--- config.mk ---
export PLATFORM = ihp-sg13g2
export DESIGN_NAME = multi_key_debouncer
export DESIGN_NICKNAME = d
export VERILOG_FILES = /design/src/rtl/debouncer_pkg.sv /design/src/rtl/key_debounce_channel.sv /design/src/rtl/multi_key_debouncer.sv
export SDC_FILE = /design/constraint.sdc
export NUM_CORES = 1
export LEC_CHECK = 0
export BUFFER_PORTS_ARGS = -buffer_cell sg13g2_buf_2
export CAP_MARGIN = 25
export CORE_ASPECT_RATIO = 1.75
export CORE_UTILIZATION = 35
export CTS_CLUSTER_SIZE = 7
export DETAILED_ROUTE_END_ITERATION = 7
export PLACE_DENSITY = 0.61
export SYNTH_ARGS = -nofsm -noshare
export SYNTH_HDL_FRONTEND = slang
export SYNTH_SLANG_ARGS = --single-unit
--- constraint.sdc ---
create_clock -name clk_i -period 1 [get_ports clk_i]
set_input_delay 0.2 -clock clk_i [delete_from_list [all_inputs] [get_ports clk_i]]
set_output_delay 0.2 -clock clk_i [all_outputs]
set_load 0.03 [all_outputs]
--- src/rtl/debouncer_pkg.sv ---
// Shared constants, state encoding and time conversion for the key debouncer family.
package debouncer_pkg;

  localparam int SYNC_DELAY = 2;

  typedef enum logic [1:0] {
    RELEASED = 2'd0,
    PRESSED  = 2'd1,
    HELD     = 2'd2
  } key_state_t;

  // Truncates toward zero so a window never exceeds the requested time.
  function automatic int ns2cycles(input int freq_mhz, input int time_ns);
    return (freq_mhz * time_ns) / 1000;
  endfunction

endpackage

--- src/rtl/key_debounce_channel.sv ---
// One push-button: synchroniser, debounce window, press/hold/repeat FSM and registered strobes.
module key_debounce_channel
  import debouncer_pkg::*;
#(
  parameter int GLITCH_CYCLES = 15,
  parameter int HOLD_CYCLES   = 60,
  parameter int REPEAT_CYCLES = 30
) (
  input  logic clk_i,
  input  logic rst_n_i,
  input  logic key_i,
  output logic key_state_o,
  output logic press_stb_o,
  output logic release_stb_o,
  output logic hold_stb_o,
  output logic repeat_stb_o
);

  localparam int REPEAT_MAX = (REPEAT_CYCLES > 0) ? REPEAT_CYCLES : 1;
  localparam int GW = $clog2(GLITCH_CYCLES + 1);
  localparam int HW = $clog2(HOLD_CYCLES + 1);
  localparam int RW = $clog2(REPEAT_MAX + 1);

  localparam logic [GW-1:0] GLITCH_LAST = GW'(GLITCH_CYCLES - 1);
  localparam logic [HW-1:0] HOLD_LAST   = HW'(HOLD_CYCLES - 1);
  localparam logic [HW-1:0] HOLD_MAX    = HW'(HOLD_CYCLES);
  localparam logic [RW-1:0] REPEAT_LAST = RW'(REPEAT_MAX - 1);

  logic [SYNC_DELAY-1:0] sync_reg;
  key_state_t            state_reg, state_next;
  logic [GW-1:0]         glitch_cnt_reg, glitch_cnt_next;
  logic [HW-1:0]         hold_cnt_reg, hold_cnt_next;
  logic [RW-1:0]         rep_cnt_reg, rep_cnt_next;
  logic                  press_reg, press_next;
  logic                  release_reg, release_next;
  logic                  hold_reg, hold_next;
  logic                  repeat_reg, repeat_next;
  logic                  raw_pressed;
  logic                  stable_pressed;
  logic                  toggle;

  assign raw_pressed    = ~sync_reg[SYNC_DELAY-1];
  assign stable_pressed = (state_reg != RELEASED);

  always_comb begin
    state_next      = state_reg;
    glitch_cnt_next = glitch_cnt_reg;
    hold_cnt_next   = hold_cnt_reg;
    rep_cnt_next    = rep_cnt_reg;
    press_next      = 1'b0;
    release_next    = 1'b0;
    hold_next       = 1'b0;
    repeat_next     = 1'b0;
    toggle          = 1'b0;

    // Any sample agreeing with the stable level restarts the window.
    if (raw_pressed == stable_pressed) begin
      glitch_cnt_next = '0;
    end else if (glitch_cnt_reg == GLITCH_LAST) begin
      glitch_cnt_next = '0;
      toggle          = 1'b1;
    end else begin
      glitch_cnt_next = glitch_cnt_reg + 1'b1;
    end

    case (state_reg)
      RELEASED: begin
        if (toggle) begin
          state_next    = PRESSED;
          press_next    = 1'b1;
          hold_cnt_next = '0;
        end
      end
      PRESSED: begin
        if (toggle) begin
          state_next   = RELEASED;
          release_next = 1'b1;
        end else if (hold_cnt_reg == HOLD_LAST) begin
          state_next    = HELD;
          hold_next     = 1'b1;
          hold_cnt_next = HOLD_MAX;
          rep_cnt_next  = '0;
        end else begin
          hold_cnt_next = hold_cnt_reg + 1'b1;
        end
      end
      HELD: begin
        // A release on the same cycle as a repeat terminal count suppresses the repeat.
        if (toggle) begin
          state_next   = RELEASED;
          release_next = 1'b1;
        end else if (REPEAT_CYCLES != 0) begin
          if (rep_cnt_reg == REPEAT_LAST) begin
            repeat_next  = 1'b1;
            rep_cnt_next = '0;
          end else begin
            rep_cnt_next = rep_cnt_reg + 1'b1;
          end
        end
      end
      default: state_next = RELEASED;
    endcase
  end

  always_ff @(posedge clk_i or negedge rst_n_i) begin
    if (!rst_n_i) begin
      sync_reg       <= '1;
      state_reg      <= RELEASED;
      glitch_cnt_reg <= '0;
      hold_cnt_reg   <= '0;
      rep_cnt_reg    <= '0;
      press_reg      <= 1'b0;
      release_reg    <= 1'b0;
      hold_reg       <= 1'b0;
      repeat_reg     <= 1'b0;
    end else begin
      sync_reg       <= {sync_reg[SYNC_DELAY-2:0], key_i};
      state_reg      <= state_next;
      glitch_cnt_reg <= glitch_cnt_next;
      hold_cnt_reg   <= hold_cnt_next;
      rep_cnt_reg    <= rep_cnt_next;
      press_reg      <= press_next;
      release_reg    <= release_next;
      hold_reg       <= hold_next;
      repeat_reg     <= repeat_next;
    end
  end

  assign key_state_o   = stable_pressed;
  assign press_stb_o   = press_reg;
  assign release_stb_o = release_reg;
  assign hold_stb_o    = hold_reg;
  assign repeat_stb_o  = repeat_reg;

endmodule

--- src/rtl/multi_key_debouncer.sv ---
// KEY_CNT independent active-low button debouncers with press/release/hold/repeat strobes.
module multi_key_debouncer
  import debouncer_pkg::*;
#(
  parameter int CLK_FREQ_MHZ     = 150,
  parameter int GLITCH_TIME_NS   = 100,
  parameter int HOLD_TIME_NS     = 400,
  parameter int REPEAT_PERIOD_NS = 200,
  parameter int KEY_CNT          = 4
) (
  input  logic               clk_i,
  input  logic               rst_n_i,
  input  logic [KEY_CNT-1:0] key_i,
  output logic [KEY_CNT-1:0] key_state_o,
  output logic [KEY_CNT-1:0] press_stb_o,
  output logic [KEY_CNT-1:0] release_stb_o,
  output logic [KEY_CNT-1:0] hold_stb_o,
  output logic [KEY_CNT-1:0] repeat_stb_o
);

  localparam int GLITCH_CYCLES = ns2cycles(CLK_FREQ_MHZ, GLITCH_TIME_NS);
  localparam int HOLD_CYCLES   = ns2cycles(CLK_FREQ_MHZ, HOLD_TIME_NS);
  localparam int REPEAT_CYCLES = ns2cycles(CLK_FREQ_MHZ, REPEAT_PERIOD_NS);

  if (GLITCH_CYCLES < 1) begin : g_chk_glitch
    $error("multi_key_debouncer: GLITCH_CYCLES must be at least 1");
  end
  if (HOLD_CYCLES <= GLITCH_CYCLES) begin : g_chk_hold
    $error("multi_key_debouncer: HOLD_CYCLES must exceed GLITCH_CYCLES");
  end
  if (KEY_CNT < 1) begin : g_chk_keys
    $error("multi_key_debouncer: KEY_CNT must be at least 1");
  end

  for (genvar gi = 0; gi < KEY_CNT; gi++) begin : g_key
    key_debounce_channel #(
      .GLITCH_CYCLES (GLITCH_CYCLES),
      .HOLD_CYCLES   (HOLD_CYCLES),
      .REPEAT_CYCLES (REPEAT_CYCLES)
    ) u_channel (
      .clk_i         (clk_i),
      .rst_n_i       (rst_n_i),
      .key_i         (key_i[gi]),
      .key_state_o   (key_state_o[gi]),
      .press_stb_o   (press_stb_o[gi]),
      .release_stb_o (release_stb_o[gi]),
      .hold_stb_o    (hold_stb_o[gi]),
      .repeat_stb_o  (repeat_stb_o[gi])
    );
  end

endmodule

# After elaboration in Yosys (flattened, before gate mapping)
# Cells that the tools add are included.
# word_totals
reg_bits	92
inputBits	6
out_inout_bits	20
wordCells	240
# op_classes
add_sub_neg	12
eq_ne	48
n_mux	108
n_bitwise	4
n_reduce_logical	32
# op_table
operator	count
$mux 5	16
$mux 6	12
$pmux 6 s2	4
$mux 1	44
$pmux 5 s2	4
$mux 2	16
$mux 4	8
$add 6x1->6 const B	4
$eq 6x6->1 const B	4
$ne 2x1->1 const B	12
$pmux 2 s3	4
$reduce_and 3->1	8
$reduce_bool 2->1	12
$add 5x1->5 const B	4
$eq 5x5->1 const B	4
$add 4x1->4 const B	4
$eq 4x4->1 const B	4
$ne 2x2->1 const B	8
$reduce_and 4->1	4
$ne 3x1->1 const B	4
$eq 2x1->1 const B	4
$eq 2x2->1 const B	4
$logic_not 2->1	4
$reduce_or 2->1	4
2 further kinds	8

# Logic depth before layout (Yosys ltp)
# Gate-level depths: netlist of the first run.
# depth
depth_word	5
ltp_mapped	7
mapped_depth_nobuf	5

# Hierarchy
# Synthesis of the first run repeated with hierarchy kept, for this count alone.
# unflattened
hier_cells	454
hier_area_um2	8048.7
# modules_own_cells
module	n_inst	cells_each	area_per_inst_um2	seq_area_each_um2
key_debounce_channel at g_key[0].u_channel ...	3	114	2015.8	1126.7
key_debounce_channel at g_key[3].u_channel	1	112	2001.3	1126.7

# Least setup slack after synthesis of the first run
# No wires, ideal clock.
# synth_timing
path_kind	reg-to-reg
startpoint	register g_key[1].u_channel.glitch_cnt_reg[1]
endpoint	register g_key[1].u_channel.hold_cnt_reg[3]
setup_ns	0.123
arrival_time_ns	0.862
required_time_ns	0.877
setup_slack_ns	0.016
path_stages_with_launch	7
n_path_buf	1
period_less_slack_ns	0.984
path_cell_list	dfrbpq_1 nand3_1 nor2_2 mux2_1 buf_4 o21ai_1 o21ai_1
# synth_between
elab_chain_len	5
word_cells_on_any_way	6
classes_between	eq/ne: 3; mux: 2; reduce/logical: 1
# synth_lines
element	line	source
from (decl)	key_debounce_channel.sv:31	logic [GW-1:0] glitch_cnt_reg, glitch_cnt_next;
from (signal assigned)	key_debounce_channel.sv:119	glitch_cnt_reg <= glitch_cnt_next;
$eq 4x4->1 *	key_debounce_channel.sv:59	end else if (glitch_cnt_reg == GLITCH_LAST) begin
$mux 1 *	key_debounce_channel.sv:59	
$mux 1 *	key_debounce_channel.sv:57	if (raw_pressed == stable_pressed) begin
$ne 2x1->1 (no source line) or $ne 2x2->1 (tied branches)	n/a	
$reduce_and 3->1 (no source line) *	n/a	
to (signal assigned)	key_debounce_channel.sv:120	hold_cnt_reg <= hold_cnt_next;
to (decl)	key_debounce_channel.sv:32	logic [HW-1:0] hold_cnt_reg, hold_cnt_next;
# Every way passes the cells marked *; elsewhere a longest branch is shown, timed or not.
# A chain may end at the register's enable or synchronous reset.

# Worst setup path in the final report of the first run
# layout_timing
startpoint	register g_key[2].u_channel.hold_cnt_reg[1]
endpoint	register g_key[2].u_channel.hold_cnt_reg[5]
# layout_between
elab_chain_len	4
word_cells_on_any_way	5
classes_between	add/sub: 1; eq/ne: 1; mux: 3
# layout_lines
element	line	source
from (decl)	key_debounce_channel.sv:32	
from (signal assigned)	key_debounce_channel.sv:120	
$add 6x1->6 or $eq 6x6->1 (tied branches)	key_debounce_channel.sv:84, key_debounce_channel.sv:78	
$mux 6 *	key_debounce_channel.sv:78	end else if (hold_cnt_reg == HOLD_LAST) begin
$mux 6 *	key_debounce_channel.sv:75	if (toggle) begin
$pmux 6 s2 *	key_debounce_channel.sv:66	case (state_reg)
# Every way passes the cells marked *; elsewhere a longest branch is shown, timed or not. The select of a mux whose other input is x is not followed.

==> results of run 1 <==
==> cells by family after synthesis <==
kind of cell / count (synthesis) / share of synthesized area
AOI/OAI and AO/OA: 86 / 0.09891
DFF: 92 / 0.5331
xor gates and xnor gates: 15 / 0.02575
buffers and inverters: 76 / 0.07597
and+or+nand+nor: 229 / 0.2556
muxes: 5 / 0.01073
==> worst min-delay path by stage <==
stage,slack (ps),end,startpoint
6_report,20,g_key[2].u_channel.sync_reg[0],key_i[2]
5_1_grt,9,g_key[2].u_channel.sync_reg[0],key_i[2]
4_1_cts,4,g_key[2].u_channel.sync_reg[0],key_i[2]
3_5_place_dp,190,g_key[1].u_channel.sync_reg[1],g_key[1].u_channel.sync_reg[0]
3_3_place_gp,180,g_key[1].u_channel.sync_reg[1],g_key[1].u_channel.sync_reg[0]
2_1_floorplan,180,g_key[0].u_channel.sync_reg[1],g_key[0].u_channel.sync_reg[0]
==> layer usage <==
layer   global-route usage  share of wire
Metal5                   0         0.0013
Metal4           0.0009985          0.037
Metal3             0.06816           0.35
Metal2              0.1504           0.61
==> critical path, delay by kind of cell, from the launching register on <==
kind            cells  cell delay [ps]
flops               1              200
buf+inv             1               80
compound gates      2              200
simple gates        3              470
==> layout by cell type (no fill, tap or decap), types with 5 or more instances in the layout <==
cell type | Yosys | layout
nand2b_1 | 24 | 22
and2_1 | 14 | 12
nor3_1 | 16 | 15
nor2b_1 | 14 | 13
buf_8 | 6 | 14
nor4_1 | 15 | 11
nor2_1 | 33 | 30
or2_1 | 6 | 6
xnor2_1 | 11 | 11
nor2_2 | 2 | 5
nor4_2 | 1 | 5
nand2_1 | 35 | 27
nand3b_1 | 8 | 8
a21o_1 | 11 | 11
dfrbpq_2 | 0 | 14
o21ai_1 | 47 | 47
nand3_1 | 26 | 26
nand4_1 | 10 | 10
a21oi_1 | 23 | 22
nand2_2 | 4 | 12
buf_2 | 9 | 41
inv_1 | 29 | 31
buf_1 | 26 | 102
nand2b_2 | 3 | 5
nor3_2 | 5 | 6
dfrbpq_1 | 92 | 78
buf_16 | 0 | 16
==> layout make-up <==
| class | count | area share |
|---|---|---|
| multi-input cells | 335 | 0.3286 |
| repair buffers | 162 | 0.1451 |
| inverters | 31 | 0.01690 |
| flip-flops and latches | 92 | 0.4353 |
| clock buffers | 17 | 0.07196 |
| clock inverters | 4 | 0.002091 |
==> power by group <==
group	total [mW]	switching, mW	internal (mW)
sequential	5.09	0.0314	5.06
clock	3.51	1.11	2.40
combinational	0.235	0.123	0.112
==> repair_timing <==
| item | 4_1_cts | 5_1_grt |
|---|---|---|
| endpoints found under the hold margin | 2 | 1 |
| setup endpoints to repair | 19 | 47 |
| pin swaps | 7 | 38 |
| hold buffers | 2 | 1 |
| resized for setup | 26 | 41 |
| setup buffers | 9 | 37 |
==> metrics.csv, run 1 <==
metric,value,unit
fmax,948.1,MHz
netlist_area,8455,sq um
status,"finished, violations left",
finalHoldViolations,0,
syn_inst,503,
core-area,23910,sq um
cap_violations,0,
cts_root_buf,buf_8,
max_slew_margin,0.9054,
rrSetupSlack,-50,ps
ys_warn_count,1,
drive_gt1_frac,0.2090,
tightest_slew,237.2,ps
setup.worst_path.end,g_key[2].u_channel.hold_cnt_reg[5],
antenna_found_initial,0,
wl,14110,microns
cp-start-kind,flip-flop,
synth_top_cell_by_area,dfrbpq_1,
r2r-end,g_key[2].u_channel.hold_cnt_reg[5],
dieArea,36690,sq um
start_util,0.3537,
end_kind,flip-flop,
wl_metal3,4940,microns
dr.pass1.iters,6,
grt_pass1_wl,22290,microns
routed_via_density,5.991,
critPathRequiredTime,1170,ps
wl_metal2,8629,microns
fin_skew,17.28,ps
violations,"fanout limit, setup timing",
path_cells,buf_2 > nand4_1 > or2_1 > nor4_2 > a21o_1 > a21o_1,
crit_arrival,1230,ps
post_layout_nonfiller_instances,641,
drc,0,
grt_start_max_net_pins,17,
drv_slew,0,
synthMostInstantiatedCell,dfrbpq_1,
h-tree-depth,4,
avgSynthCellArea,16.81,sq um
yosysUniqueCellTypes,36,
p_leak,902.9,nW
post-place-ws,-55.62,ps
dp.cells,571,
wl_per_cell,22.01,microns
cts_made_buffers,17,
rsz0062_at_grt,true,
yosysTopAreaCellShare,0.5331,
cts_tree,built,
drt_first_iter_violations,225,
cpPeakStageDelay,200,ps
whs,21.08,ps
multi_input_area,3422,sq um
grt.total_usage,0.05225,
placementRows,54,
r2r_cells,6,
power.density,848.6,nW/um^2
timing.setup.tns,-123.9,ps
gp_congestion,0.4658,
chipHeight,240.6,microns
path_max_fanout,3,
synthTopCellsByCount,"dfrbpq_1, o21ai_1, nand2_1",
grt_pass1_vias,3661,
antenna_cells,0,
ir_drop,12.91,mV
cts_max_path_buffers,2,
synth_seq_area_share,0.5331,
finalSetupViolations,6,
grt_overflow_total,0,
wl_metal4,522,microns
finalCritPeriodShare,1.055,
cp-startpoint,g_key[2].u_channel.hold_cnt_reg[1],
dpl-instance-area,8999,sq um
cts_sinks,92,
via_count,3840,
nets,645,
period_needed,1055,ps
hold_depth,2,
largest_register_ffs,24,
port_buffers,25,
synthTopCellsByArea,"dfrbpq_1, o21ai_1, nand2_1",
syn_to_final_growth,23.15,%
seqCellArea,4532,sq um
pin_count,26,
ys_ff_latch,92,
final_util,0.4356,
clock_latency,300,ps
post-route-worst-setup-slack,-54.79,ps
die_x,152.5,microns
worstHoldPathType,input pin to flip-flop,
path_class,flip-flop to flip-flop,
r2r_start,g_key[2].u_channel.hold_cnt_reg[1],
crit_path_frequent_cell,a21o_1,
drv_fanout,1,
tapCellCount,0,
synth_nets,509,
dp_hpwl,10040,microns
synth_flop_cell,dfrbpq_1,
p_total,8.836,mW
ant_nets,0,
fin_area,10410,sq um
fillCellCount,1455,
critical-path-slowest-cell,dfrbpq_2,
clk_pin_slew,30,ps
Power figures use the tool's default switching activity.
==> run 2: changes to the inputs <==
--- a/config.mk
+++ b/config.mk
@@ -12,6 +12,7 @@
 export CTS_CLUSTER_SIZE = 7
 export DETAILED_ROUTE_END_ITERATION = 7
 export PLACE_DENSITY = 0.61
+export SKIP_LAST_GASP = 1
 export SYNTH_ARGS = -nofsm -noshare
 export SYNTH_HDL_FRONTEND = slang
 export SYNTH_SLANG_ARGS = --single-unit
==> run 2 against run 1 <==
Effect of this change: final area hardly changed; largest cell class unchanged; wire length hardly changed; final cell count stayed put; count of clock-buffer cells in the layout stayed put; combinational power hardly changed; the run still ends with fanout limit, setup timing unresolved.
==> metrics.csv, run 2 (synthesized netlist as in run 1, its figures left out) <==
metric,value,unit
status,"finished, violations left",
violations,"fanout limit, setup timing",
final_util,0.4352,
fmax,939.5,MHz
cts_sinks,92,
dpl-instance-area,8999,sq um
finalSetupViolations,7,
grt_pass1_vias,3663,
post-route-worst-setup-slack,-64.42,ps
cts_root_buf,buf_8,
pin_count,26,
drv_slew,0,
tightest_slew,237.8,ps
grt_overflow_total,0,
largest_register_ffs,24,
wl_metal4,460,microns
drv_fanout,1,
path_class,flip-flop to flip-flop,
ir_drop,12.90,mV
end_kind,flip-flop,
worstHoldPathType,input pin to flip-flop,
gp_congestion,0.4658,
p_total,8.841,mW
finalCritPeriodShare,1.064,
finalHoldViolations,0,
clock_latency,300,ps
dieArea,36690,sq um
cap_violations,0,
path_max_fanout,3,
routed_via_density,6.000,
p_leak,902.6,nW
cts_max_path_buffers,2,
h-tree-depth,4,
rsz0062_at_grt,true,
wl_metal2,8682,microns
wl,14100,microns
critPathRequiredTime,1170,ps
ant_nets,0,
nets,645,
timing.setup.tns,-155.5,ps
max_slew_margin,0.9051,
cts_tree,built,
via_count,3846,
grt_pass1_wl,22280,microns
layout_common_cells,"buf_1, dfrbpq_1, o21ai_1, buf_2, inv_1",
syn_to_final_growth,23.05,%
final_common_cell,buf_1,
fin_skew,16.52,ps
wl_metal3,4958,microns
clk_pin_slew,30,ps
antenna_found_initial,0,
drc,0,
top_layer_used,Metal5,
wl_per_cell,22.00,microns
start_util,0.3537,
core-area,23910,sq um
grt.total_usage,0.05222,
cts_made_buffers,17,
grt_start_max_net_pins,17,
tapCellCount,0,
die_x,152.5,microns
chipHeight,240.6,microns
whs,20.40,ps
period_needed,1064,ps
drive_gt1_frac,0.2044,
placementRows,54,
dp_hpwl,10040,microns
drt_first_iter_violations,225,
power.density,849.8,nW/um^2
fin_area,10400,sq um
dr.pass1.iters,6,
port_buffers,25,
cp-start-kind,flip-flop,
antenna_cells,0,
crit_arrival,1240,ps
==> run 2: cell types whose count changed in the layout (fill, tap and decap cells not counted) <==
cell	delta
buf_1	+2
nand2b_1	+1
nand2b_2	-1
buf_2	-2
==> run 2: worst paths after layout <==
check                                              startpoint                                  to  slack, ps  depth (start not counted)
hold reg to reg                g_key[1].u_channel.sync_reg[0]      g_key[1].u_channel.sync_reg[1]        190                          0
setup / recovery           g_key[2].u_channel.hold_cnt_reg[1]  g_key[2].u_channel.hold_cnt_reg[5]        -60                          6
hold / removal                                       key_i[2]      g_key[2].u_channel.sync_reg[0]         20                          2
setup reg to reg           g_key[2].u_channel.hold_cnt_reg[1]  g_key[2].u_channel.hold_cnt_reg[5]        -60                          6
max in group asynchronous                             rst_n_i  g_key[1].u_channel.hold_cnt_reg[2]        510                          2
min in group asynchronous                             rst_n_i     g_key[1].u_channel.state_reg[1]        180                          1
==> run 2: where the power goes <==
part | switching [mW] | internal [mW] | total [mW]
logic | 0.123 | 0.111 | 0.235
registers | 0.0315 | 5.06 | 5.09
clock network | 1.11 | 2.41 | 3.52
==> run 2: critical path, stage by stage, from the launching register on <==
cell	delay [ps]
dfrbpq_2	200
buf_1	80
nand4_1	180
or2_1	170
nor4_2	110
a21o_1	100
a21o_1	100
==> run 2: cell type report <==
type                       count  area, sq um
fill                        1459        13500
clock buffer                  17        749.3
multi-input combinational    335         3417
timing repair buffer         162         1508
clock inverter                 4        21.77
inverter                      31        176.0
sequential                    92         4532
==> run 2: repair_timing <==
| action | CTS | global route |
|---|---|---|
| setup buffers | 9 | 37 |
| gates resized for setup | 25 | 39 |
| setup endpoints to repair | 19 | 47 |
| endpoints found under the hold margin | 2 | 1 |
| hold buffers | 2 | 1 |
| pin swaps | 6 | 37 |
==> run 2: layer usage <==
metal	vias to the layer above	track usage
Metal3	92	0.06807
Metal5	-	0
Metal4	2	0.0009985
Metal2	1708	0.1504
Metal1	2044	-
==> run 2: metrics by stage <==
stage | cells | worst slack (ps)
after floorplan | 503 | 15.59
after global placement | 571 | -1.938
after detailed placement | 571 | -55.62
after CTS | 603 | -48.74
after global routing | 641 | -117.1
final | 641 | -64.42
==> run 3: changes to the inputs <==
--- a/config.mk
+++ b/config.mk
@@ -5,7 +5,7 @@
 export SDC_FILE = /design/constraint.sdc
 export NUM_CORES = 1
 export LEC_CHECK = 0
-export BUFFER_PORTS_ARGS = -buffer_cell sg13g2_buf_2
+export BUFFER_PORTS_ARGS = -buffer_cell sg13g2_buf_1
 export CAP_MARGIN = 25
 export CORE_ASPECT_RATIO = 1.75
 export CORE_UTILIZATION = 35
==> constraint.sdc (replaced) <==
create_clock -name clk_i -period 1 [get_ports clk_i]
set_input_delay 0.2 -clock clk_i [delete_from_list [all_inputs] [get_ports clk_i]]
set_output_delay 0.2 -clock clk_i [all_outputs]
set_load 0.005 [all_outputs]
==> run 3 against run 2 <==
Effect of this change: the flow still finishes with violations (fanout limit, setup timing); core utilization fell by 0.46 points; critical path type unchanged; critical path depth is the same; critical endpoint is now g_key[2].u_channel.hold_cnt_reg[3]; count of clock-buffer cells in the layout unchanged; die area stayed put; maximum frequency up 6.4%; first-iteration DRC count decreased by 6.2%.
==> metrics.csv, run 3 (synthesized netlist as in run 1, its figures left out) <==
metric,value,unit
finalHoldViolations,0,
fillCellCount,1448,
drc,0,
path_max_fanout,7,
dieArea,36690,sq um
rsz0062_at_grt,true,
port_buffers,25,
cp-startpoint,g_key[2].u_channel.glitch_cnt_reg[3],
antenna_cells,0,
wl,13240,microns
cts_tree,built,
dp_hpwl,9490,microns
cts_max_path_buffers,2,
p_total,8.808,mW
pin_count,26,
drive_gt1_frac,0.1672,
switching_share,0.1410,
tightest_slew,213.8,ps
max_slew_margin,0.9147,
wl_metal4,360,microns
worstHoldPathType,flip-flop to flip-flop,
grt_overflow_total,0,
via_count,3786,
status,"finished, violations left",
drt_first_iter_violations,211,
grt_pass1_wl,20990,microns
fin_skew,4.135,ps
grt_pass1_vias,3554,
gp_congestion,0.4572,
h-tree-depth,4,
path_class,flip-flop to flip-flop,
grt_start_max_net_pins,17,
final_common_cell,buf_1,
end_kind,flip-flop,
pwr-share-clk,0.397,
die_x,152.5,microns
antenna_found_initial,0,
grt.total_usage,0.04955,
layout_common_cells,"buf_1, dfrbpq_1, o21ai_1, inv_1, nor2_1",
fmax,1000,MHz
ir_drop,9.858,mV
finalCritPeriodShare,1.000,
dp.cells,574,
power.switching,1.242,mW
timing.setup.tns,-0.03697,ps
p_seq_frac,0.578,
placementRows,54,
crit_arrival,1180,ps
clock_latency,300,ps
cap_violations,0,
period_needed,1000,ps
core-area,23910,sq um
finalSetupViolations,1,
violations,"fanout limit, setup timing",
multi_input_area,3424,sq um
drv_fanout,1,
r2r_cells,6,
cp-start-kind,flip-flop,
power.density,855.6,nW/um^2
start_util,0.3537,
nets,644,
routed_via_density,5.916,
syn_to_final_growth,21.76,%
p_leak,911.2,nW
post-route-worst-setup-slack,-0.03697,ps
wl_metal3,4877,microns
dr.pass1.iters,4,
clk_pin_slew,30,ps
r2r_start,g_key[2].u_channel.glitch_cnt_reg[3],
post_layout_nonfiller_instances,640,
tapCellCount,0,
combPwrFrac,0.025,
seqCellArea,4536,sq um
cts_root_buf,buf_8,
ant_nets,0,
largest_register_ffs,24,
hold_depth,0,
drv_slew,0,
p_int,7.565,mW
wl_per_cell,20.69,microns
cts_sinks,92,
min-delay-start,g_key[1].u_channel.sync_reg[0],
chipHeight,240.6,microns
wl_metal2,8005,microns
critPathRequiredTime,1180,ps
cts_made_buffers,17,
==> run 3: cell count changes in the layout (fill, tap and decap cells not counted), sizes merged <==
cell / change
buf: -2
dlygate4sd3: +1
==> run 3: critical path, stage by stage, from the launching register on <==
cell and delay, ps:
dfrbpq_1 190, nor2b_2 130, and3_2 200, buf_1 120
nor4_1 60, o21ai_1 110, o21ai_1 60
==> run 3: per-layer routing <==
metal | GRT usage | vias up | part of all wire
Metal1 | - | 2036 | -
Metal2 | 0.1408 | 1683 | 0.60
Metal3 | 0.06675 | 67 | 0.37
Metal4 | 0 | 0 | 0.027
Metal5 | 0 | - | 0
==> run 3: cell type report <==
type	count	area share
timing repair buffer	161	0.1350
sequential	92	0.4406
clock inverter	4	0.002115
clock buffer	17	0.07279
multi-input combinational	335	0.3326
inverter	31	0.01692
==> run 3: power by group through the flow <==
stage / sequential [mW] / clock [mW] / combinational [mW]
final: 5.09 / 3.50 / 0.222
after global routing: 5.09 / 3.70 / 0.249
after CTS: 5.08 / 3.57 / 0.210
after detailed placement: 5.13 / 0 / 0.204
after global placement: 5.12 / 0 / 0.198
after floorplan: 5.13 / 0 / 0.0956
==> run 3: stage by stage <==
step | hold WS, ps | setup WS, ps | area (sq um) | utilization
final | 189.4 | -0.03697 | 10290 | 0.4306
after global routing | 188.9 | -75.78 | 10290 | 0.4306
after CTS | 0.2177 | -27.93 | 9825 | 0.4110
after detailed placement | 184.2 | -22.32 | 8914 | 0.3729
after global placement | 185.2 | 6.418 | 8914 | 0.3729
after floorplan | 183.6 | 15.59 | 8455 | -
==> run 3: what timing repair did <==
action                                  CTS  global route
pin swaps                                 9            38
endpoints found under the hold margin     2             2
endpoints found under the setup margin   20            48
resized for setup                        16            44
setup buffers                             8            35
hold buffers                              2             2
==> run 3: path summary, 6_finish.rpt <==
check / to / slack (ps)
min in group asynchronous: g_key[1].u_channel.hold_cnt_reg[0] / 340
max: g_key[2].u_channel.hold_cnt_reg[3] / -0.04
min: g_key[1].u_channel.sync_reg[1] / 190
max in group asynchronous: g_key[2].u_channel.hold_cnt_reg[0] / 450
max reg2reg: g_key[2].u_channel.hold_cnt_reg[3] / -0.04
min reg2reg: g_key[1].u_channel.sync_reg[1] / 190
